==> src/rtl/fp_gt_arbiter_if.sv <==
// rtl/fp_gt_arbiter_if.sv - request/response bus between compare clients and fp_gt_arbiter
interface fp_gt_arbiter_if #(
  parameter int NREQ = 4,
  parameter int IDW  = 2
);
  logic [NREQ-1:0]    req_valid;
  logic [NREQ-1:0]    req_ready;
  logic [32*NREQ-1:0] req_a;
  logic [32*NREQ-1:0] req_b;
  logic               rsp_valid;
  logic               rsp_ready;
  logic [IDW-1:0]     rsp_id;
  logic               rsp_gt;

  // Client side: presents operand pairs, consumes tagged results
  modport master (
    output req_valid, req_a, req_b, rsp_ready,
    input  req_ready, rsp_valid, rsp_id, rsp_gt
  );

  // Arbiter side
  modport slave (
    input  req_valid, req_a, req_b, rsp_ready,
    output req_ready, rsp_valid, rsp_id, rsp_gt
  );
endinterface

==> src/rtl/fp_gt_arbiter.sv <==
// rtl/fp_gt_arbiter.sv - round-robin sharing of one fp_gt comparator; FP_GT_ARB_STATS_EN adds response counters

// Single-precision a > b. NaN on either side gives 0, +0 and -0 compare equal.
module fp_gt (
  input  logic [31:0] f1,
  input  logic [31:0] f2,
  output logic        out
);
  logic        nan1;
  logic        nan2;
  logic [30:0] mag1;
  logic [30:0] mag2;

  // Sign/magnitude ordering with the IEEE special cases peeled off first
  always_comb begin
    mag1 = f1[30:0];
    mag2 = f2[30:0];
    nan1 = (f1[30:23] == 8'hFF) && (f1[22:0] != 23'd0);
    nan2 = (f2[30:23] == 8'hFF) && (f2[22:0] != 23'd0);
    if (nan1 || nan2) begin
      out = 1'b0;
    end else if ((mag1 == 31'd0) && (mag2 == 31'd0)) begin
      out = 1'b0;
    end else if (f1[31] != f2[31]) begin
      out = f2[31];
    end else if (!f1[31]) begin
      out = (mag1 > mag2);
    end else begin
      out = (mag1 < mag2);
    end
  end
endmodule

module fp_gt_arbiter #(
  parameter int NREQ = 4,
  parameter int IDW  = 2
) (
  input  logic                  clk,
  input  logic                  rst_n,
  fp_gt_arbiter_if.slave        bus,
  output logic [15:0]           cmp_count,
  output logic [15:0]           gt_count
);

  typedef enum logic [1:0] {
    IDLE = 2'd0,
    CMP  = 2'd1,
    RESP = 2'd2
  } state_t;

  state_t          state_q;
  state_t          state_d;
  logic [IDW-1:0]  rr_ptr_q;
  logic [IDW-1:0]  rr_ptr_d;
  logic [IDW-1:0]  id_q;
  logic [IDW-1:0]  id_d;
  logic [31:0]     op_a_q;
  logic [31:0]     op_a_d;
  logic [31:0]     op_b_q;
  logic [31:0]     op_b_d;
  logic            rsp_valid_q;
  logic            rsp_valid_d;
  logic [IDW-1:0]  rsp_id_q;
  logic [IDW-1:0]  rsp_id_d;
  logic            rsp_gt_q;
  logic            rsp_gt_d;

  logic [IDW-1:0]  grant;
  logic            grant_vld;
  logic [IDW-1:0]  cand;
  int              idx;
  logic [31:0]     sel_a;
  logic [31:0]     sel_b;
  logic [NREQ-1:0] ready;
  logic            gt_w;

  fp_gt u_fp_gt (
    .f1  (op_a_q),
    .f2  (op_b_q),
    .out (gt_w)
  );

  // First valid requester at or after rr_ptr, wrapping modulo NREQ
  always_comb begin
    grant     = '0;
    grant_vld = 1'b0;
    idx       = 0;
    cand      = '0;
    for (int k = 0; k < NREQ; k++) begin
      idx  = (int'(rr_ptr_q) + k) % NREQ;
      cand = IDW'(idx);
      if (!grant_vld && bus.req_valid[cand]) begin
        grant     = cand;
        grant_vld = 1'b1;
      end
    end
  end

  // Operand mux for the granted requester
  always_comb begin
    sel_a = 32'd0;
    sel_b = 32'd0;
    for (int i = 0; i < NREQ; i++) begin
      if (grant == IDW'(i)) begin
        sel_a = bus.req_a[32*i +: 32];
        sel_b = bus.req_b[32*i +: 32];
      end
    end
  end

  // Accept is combinational and only offered while idle; held off during reset
  always_comb begin
    ready = '0;
    if (rst_n && (state_q == IDLE) && grant_vld) begin
      ready[grant] = 1'b1;
    end
  end

  // Sequencer next state: accept -> compare -> hold response until consumed
  always_comb begin
    state_d     = state_q;
    rr_ptr_d    = rr_ptr_q;
    id_d        = id_q;
    op_a_d      = op_a_q;
    op_b_d      = op_b_q;
    rsp_valid_d = rsp_valid_q;
    rsp_id_d    = rsp_id_q;
    rsp_gt_d    = rsp_gt_q;
    case (state_q)
      IDLE: begin
        if (grant_vld) begin
          op_a_d   = sel_a;
          op_b_d   = sel_b;
          id_d     = grant;
          rr_ptr_d = IDW'((int'(grant) + 1) % NREQ);
          state_d  = CMP;
        end
      end
      CMP: begin
        rsp_gt_d    = gt_w;
        rsp_id_d    = id_q;
        rsp_valid_d = 1'b1;
        state_d     = RESP;
      end
      RESP: begin
        // The handshake cycle never accepts; the next grant is one cycle later
        if (bus.rsp_ready) begin
          rsp_valid_d = 1'b0;
          state_d     = IDLE;
        end
      end
      default: begin
        state_d = IDLE;
      end
    endcase
  end

  // State and datapath registers; reset drops any in-flight operation
  always_ff @(posedge clk or negedge rst_n) begin
    if (!rst_n) begin
      state_q     <= IDLE;
      rr_ptr_q    <= '0;
      id_q        <= '0;
      op_a_q      <= 32'd0;
      op_b_q      <= 32'd0;
      rsp_valid_q <= 1'b0;
      rsp_id_q    <= '0;
      rsp_gt_q    <= 1'b0;
    end else begin
      state_q     <= state_d;
      rr_ptr_q    <= rr_ptr_d;
      id_q        <= id_d;
      op_a_q      <= op_a_d;
      op_b_q      <= op_b_d;
      rsp_valid_q <= rsp_valid_d;
      rsp_id_q    <= rsp_id_d;
      rsp_gt_q    <= rsp_gt_d;
    end
  end

  assign bus.req_ready = ready;
  assign bus.rsp_valid = rsp_valid_q;
  assign bus.rsp_id    = rsp_id_q;
  assign bus.rsp_gt    = rsp_gt_q;

`ifdef FP_GT_ARB_STATS_EN
  logic        rsp_hs;
  logic [15:0] cmp_count_q;
  logic [15:0] cmp_count_d;
  logic [15:0] gt_count_q;
  logic [15:0] gt_count_d;

  assign rsp_hs = rsp_valid_q && bus.rsp_ready;

  // Saturating tallies of consumed responses and of true results among them
  always_comb begin
    cmp_count_d = cmp_count_q;
    gt_count_d  = gt_count_q;
    if (rsp_hs) begin
      if (cmp_count_q != 16'hFFFF) begin
        cmp_count_d = cmp_count_q + 16'd1;
      end
      if (rsp_gt_q && (gt_count_q != 16'hFFFF)) begin
        gt_count_d = gt_count_q + 16'd1;
      end
    end
  end

  // Counter registers
  always_ff @(posedge clk or negedge rst_n) begin
    if (!rst_n) begin
      cmp_count_q <= 16'd0;
      gt_count_q  <= 16'd0;
    end else begin
      cmp_count_q <= cmp_count_d;
      gt_count_q  <= gt_count_d;
    end
  end

  assign cmp_count = cmp_count_q;
  assign gt_count  = gt_count_q;
`else
  assign cmp_count = 16'h0000;
  assign gt_count  = 16'h0000;
`endif

endmodule

==> src/flat_wrapper.sv <==
// flat-port wrapper written by rule: the top's interface ports become plain ports
module fp_gt_arbiter_flat 
#(
  parameter int NREQ = 4,
  parameter int IDW  = 2
)
  (clk, rst_n, cmp_count, gt_count, bus_req_valid, bus_req_a, bus_req_b, bus_rsp_ready, bus_req_ready, bus_rsp_valid, bus_rsp_id, bus_rsp_gt);
  fp_gt_arbiter_if #(.NREQ(NREQ), .IDW(IDW)) bus_i ();
  input  logic clk;
  input  logic rst_n;
  output logic [15:0] cmp_count;
  output logic [15:0] gt_count;
  input wire logic [$bits(bus_i.req_valid)-1:0] bus_req_valid;
  input wire logic [$bits(bus_i.req_a)-1:0] bus_req_a;
  input wire logic [$bits(bus_i.req_b)-1:0] bus_req_b;
  input wire logic [$bits(bus_i.rsp_ready)-1:0] bus_rsp_ready;
  output wire logic [$bits(bus_i.req_ready)-1:0] bus_req_ready;
  output wire logic [$bits(bus_i.rsp_valid)-1:0] bus_rsp_valid;
  output wire logic [$bits(bus_i.rsp_id)-1:0] bus_rsp_id;
  output wire logic [$bits(bus_i.rsp_gt)-1:0] bus_rsp_gt;
  assign bus_i.req_valid = bus_req_valid;
  assign bus_i.req_a = bus_req_a;
  assign bus_i.req_b = bus_req_b;
  assign bus_i.rsp_ready = bus_rsp_ready;
  assign bus_req_ready = bus_i.req_ready;
  assign bus_rsp_valid = bus_i.rsp_valid;
  assign bus_rsp_id = bus_i.rsp_id;
  assign bus_rsp_gt = bus_i.rsp_gt;
  fp_gt_arbiter #(.NREQ(NREQ), .IDW(IDW)) u_core (.clk(clk), .rst_n(rst_n), .bus(bus_i), .cmp_count(cmp_count), .gt_count(gt_count));
endmodule
==> config.mk <==
export PLATFORM = ihp-sg13g2
export DESIGN_NAME = fp_gt_arbiter_flat
export DESIGN_NICKNAME = d
export VERILOG_FILES = /design/src/rtl/fp_gt_arbiter_if.sv /design/src/rtl/fp_gt_arbiter.sv /design/src/flat_wrapper.sv
export SDC_FILE = /design/constraint.sdc
export NUM_CORES = 1
export LEC_CHECK = 0
export ABC_AREA = 0
export ABC_CLOCK_PERIOD_IN_PS = 3400
export BUFFER_PORTS_ARGS = -buffer_cell sg13g2_buf_1
export CORE_MARGIN = 20
export CORE_UTILIZATION = 53
export CTS_CLUSTER_DIAMETER = 80
export DETAILED_ROUTE_END_ITERATION = 16
export HOLD_SLACK_MARGIN = 0.15
export PLACE_DENSITY_LB_ADDON = 0.15
export RECOVER_POWER = 100
export SLEW_MARGIN = 0
export SYNTH_ARGS = -nofsm -noshare
export SYNTH_HDL_FRONTEND = slang
export SYNTH_SLANG_ARGS = --single-unit
export TNS_END_PERCENT = 10
==> constraint.sdc <==
create_clock -name clk -period 3.4 [get_ports clk]
set_clock_uncertainty 0.15 [all_clocks]
set_input_delay 0.85 -clock clk [delete_from_list [all_inputs] [get_ports clk]]
set_output_delay 0.85 -clock clk [all_outputs]
set_load 0.02 [all_outputs]
[After elaboration in Yosys (flattened, before gate mapping)]
Index checks and enable logic that the tools add are counted.
Word-level totals
  output and inout bits: 40
  flip-flop bits (word level): 74
  input bits: 263
Cells by class
  muxes and demuxes: 36
  equality and inequality tests: 10
  $add $sub $neg: 4
  reductions and logical operators: 23
  order comparisons: 8
Operator list (number)
  two-way mux 32 bit: 8
  logical NOT 31 bit: 2
  nonzero test 23 bit: 2
  > comparator 31 bit: 1
  < comparator 31 bit: 1
  equality test 8 bit (second input constant): 2
  < comparator 2 x 3 -> 1 bit (second input constant): 5
  two-way mux 1 bit: 14
  two-way mux 2 bit: 6
  logical AND 1 bit: 9
  binary-select mux 1 bit (select 2 bit): 4
  equality test 2 bit (second input constant): 3
  case mux 2 bit (3 select lines): 1
  AND reduction 2 bit: 3
  adder 2 x 1 -> 2 bit (second input constant): 2
  adder 2 bit (second input constant): 2
  equality test 2 x 1 -> 1 bit (second input constant): 2
  logical NOT 2 bit: 2
  two-way mux 4 bit: 1
  logical NOT 1 bit: 3
  demux 1 bit (select 2 bit): 1
  greater-or-equal comparator 2 x 1 -> 1 bit (second input constant): 1
  != test 2 x 1 -> 1 bit (second input constant): 1
  != test 2 bit (second input constant): 1
  other kinds (4): 4

[Logic depth before layout (Yosys ltp)]
Gate-level depths: netlist of run 1.
  depth after elaboration: 17
  mapped depth: 10
  gate-level depth less buffers: 8

[By module]
From an unflattened synthesis of run 1, not the netlist that was laid out.
Unflattened totals
  cells, all modules: 1093
  area total of the unflattened synthesis: 13437.4 um^2
Modules (own cells, without submodules)
  fp_gt_arbiter: sequential area each 3625.2 um^2, cells each 932, area an instance 11821.0 um^2, times used 1
  fp_gt: sequential area each 0.0 um^2, cells each 161, area an instance 1616.5 um^2, times used 1

[Least setup slack after synthesis of run 1]
Ideal clock, no wire load.
  kind: input -> output
  start: in bus_req_valid[1]
  end: out bus_req_ready[2]
  path slack: 628 ps
  path buffers: 3
  stages: 8
  required time: 2400 ps
  arrival: 1772 ps
  cell sequence: nor3_1 > a21oi_1 > a21oi_1 > buf_1 > buf_4 > buf_2 > nand3_1 > nor2_1
Between the ends
  longest elaborated chain between the ends: 17
  elaborated cells between the ends (all ways): 29
  classes of those cells: 2 x order compare; 19 x mux; 8 x reduce/logical
RTL lines
  start, declared: line flat_wrapper.sv:13  | input wire logic [$bits(bus_i.req_valid)-1:0] bus_req_valid;
  binary-select mux 1 bit (select 2 bit): line fp_gt_arbiter.sv:92  | if (!grant_vld && bus.req_valid[cand]) begin
  two-way mux 1 bit (implied by the code): line fp_gt_arbiter.sv:92
  two-way mux 1 bit: line fp_gt_arbiter.sv:92
  logical NOT 1 bit: line fp_gt_arbiter.sv:92
  logical AND 1 bit: line fp_gt_arbiter.sv:92
  two-way mux 1 bit: line fp_gt_arbiter.sv:92
  logical NOT 1 bit: line fp_gt_arbiter.sv:92
  logical AND 1 bit: line fp_gt_arbiter.sv:92
  two-way mux 1 bit: line fp_gt_arbiter.sv:92
  logical NOT 1 bit: line fp_gt_arbiter.sv:92
  logical AND 1 bit: line fp_gt_arbiter.sv:92
  two-way mux 2 bit: line fp_gt_arbiter.sv:92
  < comparator 2 x 3 -> 1 bit (implied by the code) or greater-or-equal comparator 2 x 1 -> 1 bit (tied branches): line fp_gt_arbiter.sv:115  | ready[grant] = 1'b1;
  logical AND 1 bit (implied by the code): line fp_gt_arbiter.sv:115
  two-way mux 1 bit (implied by the code): line fp_gt_arbiter.sv:115
  demux 1 bit (select 2 bit): line fp_gt_arbiter.sv:115
  two-way mux 4 bit *: line fp_gt_arbiter.sv:114  | if (rst_n && (state_q == IDLE) && grant_vld) begin
  end, declared: line flat_wrapper.sv:17  | output wire logic [$bits(bus_i.req_ready)-1:0] bus_req_ready;
Every way passes the cells marked *; elsewhere a longest branch is shown, timed or not. The select of a mux whose other input is x is not followed.

[Worst setup path after layout of run 1]
  start: in bus_req_valid[1]
  end: out bus_req_ready[0]
Same word-level chain as after synthesis.

==> results.md, run 1 <==
- Most frequent cells in the layout: buf_1, dfrbpq_1, mux4_1
- Number of global-route vias before repair: slightly above 5000
- Core area: roughly 0.018 mm^2
- Rows: 35
- CTS Buf Count: 17
- Placed inst area: 0.0118 mm^2
- Starting DRC count in detailed routing: approximately 260
- HPWL Detailed: ~23000 um
- Die Span X: 176 um
- Worst-path clk slew: ~0.030 ns
- Hold slack: ~0.16 ns
- Leak pwr: roughly 430 nW
- Comb power frac: a little over two fifths
- Routed wire length: 25700 um
- CP cell instances: buf_1, or2_1, nor3_1, nor3_1, nand3b_1, nor2_1, buf_1
- Total power divided by cell area: between 400 and 500 mW/mm^2
- Grt ovf: 0
- Die Y: 176 um
- Clock power frac: roughly 12%
- Avg Vias per Cell: just over 6
- Max cap viols: 0
- Crit start category: input port
- Count of cell types in the netlist: 31
- Kind of critical path: in -> out
- Antenna violations before repair: 0
- Reg area: 0.00363 mm^2
- Pin count of the biggest net entering global routing: 17
- Final Hold Vio Count: 0
- Initial Utilization: a little over half
- Global-route wire length before repair: 37300 um
- Fmax: roughly 0.36 GHz
- H-tree depth: 4
- GRT Overall Usage: a little over a tenth
- Required @ worst endpoint: between 2 and 2.5 ns
- # port buffers: between 200 and 300
- Most common cell after layout, fill and taps aside: buf_1
- Arrival time at the worst endpoint: about 1.8 ns
- Antenna diodes: 0
- Post-synth top area cell: dfrbpq_1
- Synth top area cells: dfrbpq_1, mux4_1, mux2_1
- Peak VDD IR: roughly 0.0036 V
- CTS tree: built
- Ys Warns: 1
- Crit-path max cell delay: slightly above 0.3 ns
- Multi-input logic area: ~0.0055 mm^2
- Yosys reg bits: 74
- CP max-delay cell: nor3_1
- Clock Sink Count: between 70 and 80
- Sequential share of power: a little over two fifths
- P_sw: approximately 1.4 mW
- Failing checks: fanout limit
- Share of layout cells above drive strength 1: under 10%
- DIE AREA: about 0.031 mm^2
- Synth top area share: between 30% and 40%
- Post-CTS Setup Repair Bufs: 0
- Max Slew Vio Count: 0
- Slew HR: between 80% and 90%
- Final critical-path required period: about 2.8 ns
- Final WS setup: roughly 0.59 ns
- Number of max-fanout violations in the final report: 1
- Sequential share of the synthesized area: a little under two fifths
- Sw frac: between 20% and 30%
- Synthesized area per cell: ~20 um^2
- Antenna Nets Post-Route: 0
- Final setup vio count: 0
- Worst-Skew Late Latency: between 0.3 and 0.4 ns
- Worst hold path type: reg -> reg
- Fillers: roughly 860
- DR pass1 iterations: 4
- Period utilization: between 80% and 90%
- Dpl ws: ~0.52 ns
- Worst Max-Slew Pin Slew: around 0.38 ns
- Number of nets in the layout: around 1100
- Setup_tns: 0 ns
- Area grow syn2layout: 24.4%
- Final Cell Area: ~0.012 mm^2
- Crit-path max FO: 6
- DRC viols: 0
- Clock tree buffer depth: 2
- Ports: between 300 and 400
- Taps Inserted: 0
- Gpl congestion: ~0.62
- Cts repair resizes: 0
- Setup crit end kind: output pin
- Syn Std Cell Area: approximately 0.01 mm^2
- # hold bufs at CTS: 0
- Clk root buf: buf_4
- Int Pwr: roughly 3.4 mW
- Synth Instances: a little under 500
- Unrepaired setup endpoints after global routing: no
- Result of the run: complete, but fails checks
- Wire length per cell: 32.2 um
- Overall via count from detail_route: approximately 4800
[layout make-up]
cell class	instances	share of cell area [%]
tie	32	1.90
inverter	19	0.908
multi-input combinational	331	45.0
timing repair buffer	318	18.9
clock buffer	17	3.21
clock inverter	6	0.268
sequential	74	29.7
[per-layer routing]
| metal | vias up | track usage (%) | wire [um] |
|---|---|---|---|
| Metal2 | 2214 | 27.3 | 13700 |
| Metal4 | 0 | 0 | 587 |
| Metal1 | 2525 | - | - |
| Metal5 | - | 0 | 0 |
| Metal3 | 104 | 16.9 | 11400 |
[critical path: cells and delay by family]
kind / cells / cell delay [ns]
and+or+nand+nor: 5 / 0.72
buffers and inverters: 2 / 0.23
[state kept, by name (all words and copies together) (netlist names)]
name and count:
u_core.op_a_q 32, u_core.bus.rsp_id 2, u_core.rr_ptr_q 2, u_core.op_b_q 32
u_core.id_q 2, u_core.bus.rsp_valid 1, u_core.bus.rsp_gt 1, u_core.state_q 2
[cell usage after synthesis, drive strengths merged]
| master | instances |
|---|---|
| xor2 | 7 |
| nor3 | 10 |
| nand4 | 9 |
| and4 | 1 |
| buf | 65 |
| a21oi | 16 |
| nand3 | 5 |
| and3 | 3 |
| nor4 | 24 |
| nor2b | 16 |
| mux2 | 51 |
| nand2 | 28 |
| mux4 | 64 |
| xnor2 | 8 |
| dfrbpq | 74 |
| inv | 19 |
| a22oi | 1 |
| or2 | 3 |
| nor2 | 12 |
| a221oi | 9 |
| tielo | 1 |
| o21ai | 32 |
| nand2b | 27 |
| and2 | 2 |
| nand3b | 3 |
[path summary, 6_finish.rpt]
check / cells past startpoint / from / slack, ns / end
min reg2reg: 2 / u_core.bus.rsp_valid$_DFFE_PN0P_ / 0.16 / u_core.bus.rsp_valid$_DFFE_PN0P_
min: 2 / u_core.bus.rsp_valid$_DFFE_PN0P_ / 0.16 / u_core.bus.rsp_valid$_DFFE_PN0P_
max reg2reg: 10 / u_core.rr_ptr_q[0]$_DFFE_PN0P_ / 1.18 / u_core.op_b_q[15]$_DFFE_PN0P_
max: 7 / bus_req_valid[1] / 0.59 / bus_req_ready[0]
min in group asynchronous: 1 / rst_n / 0.69 / u_core.id_q[0]$_DFFE_PN0P_
max in group asynchronous: 6 / rst_n / 1.17 / u_core.op_b_q[14]$_DFFE_PN0P_
[through the flow]
step / utilization, % / std cells / power, mW
6_report: 68.1 / 797 / 4.88
2_1_floorplan: - / 521 / 3.84
3_3_place_gp: 65.8 / 774 / 4.23
4_1_cts: 68.2 / 797 / 4.90
3_5_place_dp: 65.8 / 774 / 4.29
5_1_grt: 68.1 / 797 / 5.14
[power groups by stage]
stage,Combinational [mW],Clock [mW],Sequential [mW]
floorplan,1.83,0,2.01
global placement,2.10,0,2.13
detailed placement,2.15,0,2.15
CTS,2.16,0.602,2.14
global route,2.32,0.637,2.19
finish,2.15,0.593,2.14
[cells by family after synthesis]
kind of cell	synth area share (%)
simple gates	13.7
other cells	0.0741
compound gates	5.89
flops	37.0
mux	34.3
buf+inv	6.76
xor+xnor	2.22
Power figures use the tool's default switching activity.
==> run 2, diff against run 1 <==
ABC_AREA = 1   (was 0)
ABC_CLOCK_PERIOD_IN_PS = 2300   (was 3400)
CORE_UTILIZATION = 44   (was 53)
clock period = 2.3 ns   (was 3.4 ns; I/O delays follow)
==> run 2 against run 1 <==
  * Cell area increased by 5.5%
  * Sequential cell count did not move
  * Count of clock-buffer cells in the layout unchanged
  * Die area rose by 15%
  * Non-clock buffer count increased by 57
  * Utilization is 7.7 points lower
  * The flow finishes with violations (fanout limit, setup timing)
  * Sequential share of layout area down 1.5 points
  * Register-to-register slack worse by 0.92 ns
==> results.md, run 2 <==
- Rows: 38
- Crit-path max FO: 4
- Result of the run: complete, but fails checks
- Antenna Nets Post-Route: 0
- Pin count of the biggest net entering global routing: 17
- Final setup vio count: 1
- DR pass1 iterations: 5
- Die Span X: between 150 and 200 um
- Crit start category: input port
- Required @ worst endpoint: 1.57 ns
- Synth top cells by count: a22oi_1, inv_1, dfrbpq_1, a21oi_1, nand2_1
- R2r startpoint: u_core.rr_ptr_q[0]$_DFFE_PN0P_
- Number of global-route vias before repair: between 6000 and 7000
- Ports: 303
- Sequential share of the synthesized area: a little under two fifths
- HPWL Detailed: 25800 um
- Gpl congestion: 0.618
- Setup_tns: -0.0247 ns
- Setup crit start: bus_req_valid[1]
- Antenna violations before repair: 0
- Slew HR: between 80 and 90%
- GR Util Metal4: less than 1%
- Max cap viols: 0
- Starting DRC count in detailed routing: around 270
- CP max-delay cell: nor2b_2
- Antenna diodes: 0
- Most instantiated library cell after synthesis: a22oi_1
- Clock tree buffer depth: 2
- Grt Metal2 use: 29.1%
- Wire length per cell: ~29 um
- Routed length on Metal4: ~1200 um
- Synthesized area per cell: ~14 um^2
- # port buffers: 270
- Worst Setup EP: bus_req_ready[3]
- Count of cell types in the netlist: 30
- Global-route wire length before repair: 43900 um
- Most frequent cells in the layout: buf_1, a22oi_1, inv_1
- Synth top area cells: dfrbpq_1, a22oi_1, a221oi_1
- Area grow syn2layout: 32.6%
- Die Y: 189 um
- CTS tree: built
- Worst hold path type: reg -> reg
- Worst Max-Slew Pin Slew: about 0.26 ns
- DRC viols: 0
- Initial Utilization: a little under half
- Failing checks: fanout limit, setup timing
- Simple-gate share of the synthesized area: 19.0%
- Fraction of synthesized cell area in xor and xnor cells: 0.898%
- Number of nets in the layout: approximately 1300
- Avg Vias per Cell: between 5 and 6
- Post-synth top area cell: dfrbpq_1
- Max Slew Vio Count: 0
- Crit-path max cell delay: roughly 0.15 ns
- Multiplexer share of the synthesized area: 0.374%
- Final critical-path required period: 2.32 ns
- Final WS setup: -0.0247 ns
- RR Endpoint: u_core.op_a_q[0]$_DFFE_PN0P_
- Top_reg_cell synth: dfrbpq_1
- Overall via count from detail_route: 6100
- Final Hold Vio Count: 0
- Routed wire length: ~30000 um
- Ys Warns: 1
- Path depth of the worst reg2reg path: 13
- Largest family of logic cells by synthesized area: compound AO/OA/AOI/OAI gates
- Worst-Skew Late Latency: between 0.2 and 0.3 ns
- Synth top area share: 37.4%
- Unrepaired setup endpoints after global routing: yes
- Grt ovf: 0
- Reg2Reg Setup Slack: 0.26 ns
- Taps Inserted: 0
- Number of max-fanout violations in the final report: 1
- Clock Sink Count: between 70 and 80
- Min-delay src: u_core.id_q[0]$_DFFE_PN0P_
- GRT Overall Usage: approximately 11%
- Clk root buf: buf_8
- Kind of critical path: in -> out
- Share of layout cells above drive strength 1: under 10%
- Most common cell after layout, fill and taps aside: buf_1
- Syn Std Cell Area: just under 0.01 mm^2
- Metal3 wire len: ~12000 um
- Arrival time at the worst endpoint: between 1.5 and 2 ns
- Yosys reg bits: 74
- Period utilization: 101%
- Hold slack: 0.143 ns
- CTS Buf Count: 17
- Placed inst area: about 0.012 mm^2
- Final Cell Area: roughly 0.013 mm^2
- Worst-path clk slew: 0.03 ns
- Grt Metal3 use: 16.1%
- Synth Instances: roughly 700
- Metal2 wire length: roughly 16000 um
- Setup crit end kind: output pin
- Placed cells: just over 1000
- Core area: between 0.02 and 0.025 mm^2
- H-tree depth: 4
- CP cell instances: buf_1, nand2b_1, o21ai_1, nor2b_2, nor2b_2, nand3_1, nand3_1, inv_4, nor4_2, buf_2
- Global routing's busiest layer: Metal2
- Fmax: approximately 0.43 GHz
- Biggest regs: u_core.op_a_q x32, u_core.op_b_q x32
- DIE AREA: between 0.03 and 0.04 mm^2
- Final std cells w/o fill: about 1000
- Compound-gate portion of the synthesized area: approximately 28%
-- run 2: repair_timing --
| action | in CTS | in global routing |
|---|---|---|
| hold buffers | 2 | 0 |
| setup endpoints to repair | 4 | 4 |
| hold endpoints to repair | 2 | 0 |
| gates resized for setup | 10 | 6 |
| setup buffers | 0 | 3 |
| pin swaps | 1 | 5 |
-- run 2: worst min path at each step --
stage | depth (start not counted) | slack [ns] | endpoint
after floorplan | 2 | 0.12 | u_core.id_q[0]$_DFFE_PN0P_
after global placement | 2 | 0.12 | u_core.bus.rsp_valid$_DFFE_PN0P_
after detailed placement | 2 | 0.13 | u_core.bus.rsp_valid$_DFFE_PN0P_
after CTS | 2 | 0.15 | u_core.id_q[0]$_DFFE_PN0P_
after global routing | 2 | 0.17 | u_core.bus.rsp_id[0]$_DFFE_PN0P_
final | 2 | 0.14 | u_core.id_q[0]$_DFFE_PN0P_
-- run 2: worst max-delay path: cells and delay by family --
family / cells / cell delay, ns
simple gates: 6 / 0.72
buf+inv: 3 / 0.26
compound gates: 1 / 0.05
-- run 2: final cells by class --
| cell class | instances | area (um^2) |
|---|---|---|
| tie cells | 32 | 232 |
| inverters | 78 | 439 |
| fillers | 1227 | 8440 |
| repair buffers | 375 | 3060 |
| flip-flops and latches | 74 | 3630 |
| clock inverters | 6 | 32.7 |
| multi-input cells | 467 | 4730 |
| clock buffers | 17 | 749 |
-- run 2: metal layers --
| metal | part of all wire (%) | vias up |
|---|---|---|
| Metal5 | 0.023 | - |
| Metal4 | 4.0 | 2 |
| Metal3 | 41 | 167 |
| Metal2 | 55 | 2722 |
| Metal1 | - | 3209 |
-- run 2: through the flow --
stage                     setup slack (ns)  util [%]
final                              -0.0247      60.4
after CTS                          -0.0171      60.2
after detailed placement           -0.0493      56.2
after global placement            -0.00311      56.2
after global routing                -0.108      60.4
after floorplan                     0.0426         -
-- run 2: kinds of logic after synthesis --
kind of cell    after synthesis
simple gates                213
mux                           2
compound gates              246
flops                        74
other cells                   1
xor+xnor                      6
buf+inv                     156
Power of run 2 is left out: the tool's default activity adds up to more than one toggle a clock period on the data nets, which glitch-free logic cannot reach.
==> run 3, diff against run 2 <==
CORE_ASPECT_RATIO = 0.6   (was not set)
==> run 3 against run 2 <==
  * The flow still finishes with violations (fanout limit, setup timing)
  * Non-clock buffer count grew 2
  * Count of clock-buffer cells in the layout is the same
  * Critical path depth is the same
  * Via count is essentially flat
  * Global-route usage is essentially flat
  * Setup slack lost 0.0047 ns
  * Utilization grew 1.4 points
  * Critical path type unchanged
  * Critical endpoint is now bus_req_ready[2]
==> results.md, run 3 (synthesis gave the netlist of run 2 again) <==
- Result of the run: complete, but fails checks
- Failing checks: fanout limit, setup timing
- Metal3 wire len: between 15000 and 20000 um
- Rows: 29
- CTS tree: built
- Crit-path max FO: 4
- Metal2 wire length: approximately 14000 um
- HPWL Detailed: ~27000 um
- Fmax: roughly 0.43 GHz
- Grt ovf: 0
- Final Util: approximately three fifths
- Worst hold path type: reg -> reg
- Crit-path max cell delay: between 0.15 and 0.2 ns
- Initial Utilization: 46.2%
- Required @ worst endpoint: around 1.6 ns
- CP cell instances: buf_16, nand2b_1, o21ai_1, nor2b_2, nor2b_2, nand3_1, nand3_1, inv_4, nor4_2, buf_2
- Final WS setup: -0.0293 ns
- Avg Vias per Cell: between 5 and 6
- Multi-input logic area: 0.00474 mm^2
- Placed cells: approximately 1000
- Gpl congestion: 0.631
- Most frequent cells in the layout: buf_1, a22oi_1, inv_1
- Final Hold Vio Count: 0
- DR pass1 iterations: 4
- Clock Sink Count: 74
- Reg area: between 0.003 and 0.004 mm^2
- Antenna violations before repair: 0
- Worst-Skew Late Latency: roughly 0.29 ns
- Area grow syn2layout: 33.7%
- DIE AREA: ~0.036 mm^2
- Slew HR: about nine tenths
- Number of global-route vias before repair: ~6600
- CP delay by family, top: simple AND/OR/NAND/NOR gates
- Setup crit end kind: output pin
- Min-delay src: u_core.op_b_q[31]$_DFFE_PN0P_
- CP max-delay cell: nor2b_2
- RR Endpoint: u_core.op_b_q[26]$_DFFE_PN0P_
- Clk root buf: buf_8
- Worst path bufs/invs: 3
- Most common cell after layout, fill and taps aside: buf_1
- Overall via count from detail_route: 6101
- H-tree depth: 4
- Worst Setup EP: bus_req_ready[2]
- Final std cells w/o fill: between 1000 and 1500
- Unrepaired setup endpoints after global routing: yes
- Global-route wire length before repair: roughly 45000 um
- Die Span X: 232 um
- CP Depth: 10
- Ports: between 300 and 400
- CTS Buf Count: 17
- Arrival time at the worst endpoint: ~1.6 ns
- Crit start category: input port
- Taps Inserted: 0
- Starting DRC count in detailed routing: around 290
- Routed length on Metal4: between 600 and 700 um
- Worst Max-Slew Pin Slew: 0.282 ns
- Die Y: 155 um
- Pin count of the biggest net entering global routing: 17
- Worst-path clk slew: 0.03 ns
- Max Slew Vio Count: 0
- R2r startpoint: u_core.rr_ptr_q[0]$_DFFE_PN0P_
- Final critical-path required period: 2.33 ns
- Wire length per cell: around 29 um
- Period utilization: 101%
- # port buffers: between 200 and 300
- Core area: approximately 0.021 mm^2
- Antenna Nets Post-Route: 0
- Path depth of the worst reg2reg path: 15
- Reg2Reg Setup Slack: about 0.23 ns
- Number of nets in the layout: between 1000 and 1500
- Share of layout cells above drive strength 1: about 8%
- Number of max-fanout violations in the final report: 1
- DRC viols: 0
- Antenna diodes: 0
- Setup_tns: -0.0541 ns
- Clock tree buffer depth: 2
- GRT Overall Usage: ~11%
- Fillers: ~1200
- Setup crit start: bus_req_valid[1]
- Routed wire length: 30500 um
- Max cap viols: 0
- Final setup vio count: 3
- Biggest regs: u_core.op_a_q x32, u_core.op_b_q x32
- Kind of critical path: in -> out
## run 3: changes by cell type in the layout (fill, tap and decap cells not counted), moves of 2 or more
cell and delta:
buf_4 -5, buf_8 +4, nor2_2 +2, nor2_1 -2
buf_2 +5, buf_1 -4
## run 3: metal layers
layer | global-route usage (%) | share of wire [%] | vias up
Metal5 | 0 | 0 | -
Metal1 | - | - | 3207
Metal3 | 20.9 | 51 | 126
Metal4 | 0 | 2.3 | 0
Metal2 | 23.3 | 47 | 2768
## run 3: worst min path at each step
| stage | end | slack (ns) | cells after the start |
|---|---|---|---|
| global placement | u_core.bus.rsp_valid$_DFFE_PN0P_ | 0.13 | 2 |
| CTS | u_core.id_q[1]$_DFFE_PN0P_ | 0.16 | 2 |
| detailed placement | u_core.bus.rsp_valid$_DFFE_PN0P_ | 0.13 | 2 |
| finish | u_core.op_b_q[31]$_DFFE_PN0P_ | 0.16 | 2 |
| floorplan | u_core.id_q[0]$_DFFE_PN0P_ | 0.12 | 2 |
| global route | u_core.op_b_q[31]$_DFFE_PN0P_ | 0.18 | 2 |
## run 3: through the flow
step	hold WS [ns]	setup slack, ns	area (um^2)
final	0.159	-0.0293	13000
after global routing	0.177	-0.145	13000
after CTS	0.158	-0.00698	12800
after detailed placement	0.129	-0.0631	12000
after global placement	0.126	0.0109	12000
after floorplan	0.123	0.0426	9930
## run 3: worst reg2reg max path: cells and delay by family (launching register included)
family,cells,stage delay (ns)
flip-flops,1,0.21
buffers and inverters,6,0.59
AO/OA/AOI/OAI,3,0.39
AND/OR/NAND/NOR,6,0.59
## run 3: what timing repair did
action	CTS	global route
gates resized for setup	7	16
setup buffers	0	4
pin swaps	2	6
hold buffers	3	0
setup endpoints to repair	4	4
endpoints found under the hold margin	3	0
## run 3: area by class of cell
class / instances / share of cell area (%)
multi-input cells: 467 / 36.5
flip-flops and latches: 74 / 28.0
repair buffers: 377 / 24.3
clock buffers: 17 / 5.78
inverters: 78 / 3.38
tie cells: 32 / 1.79
clock inverters: 6 / 0.252
Power of run 3 is left out for the same reason.
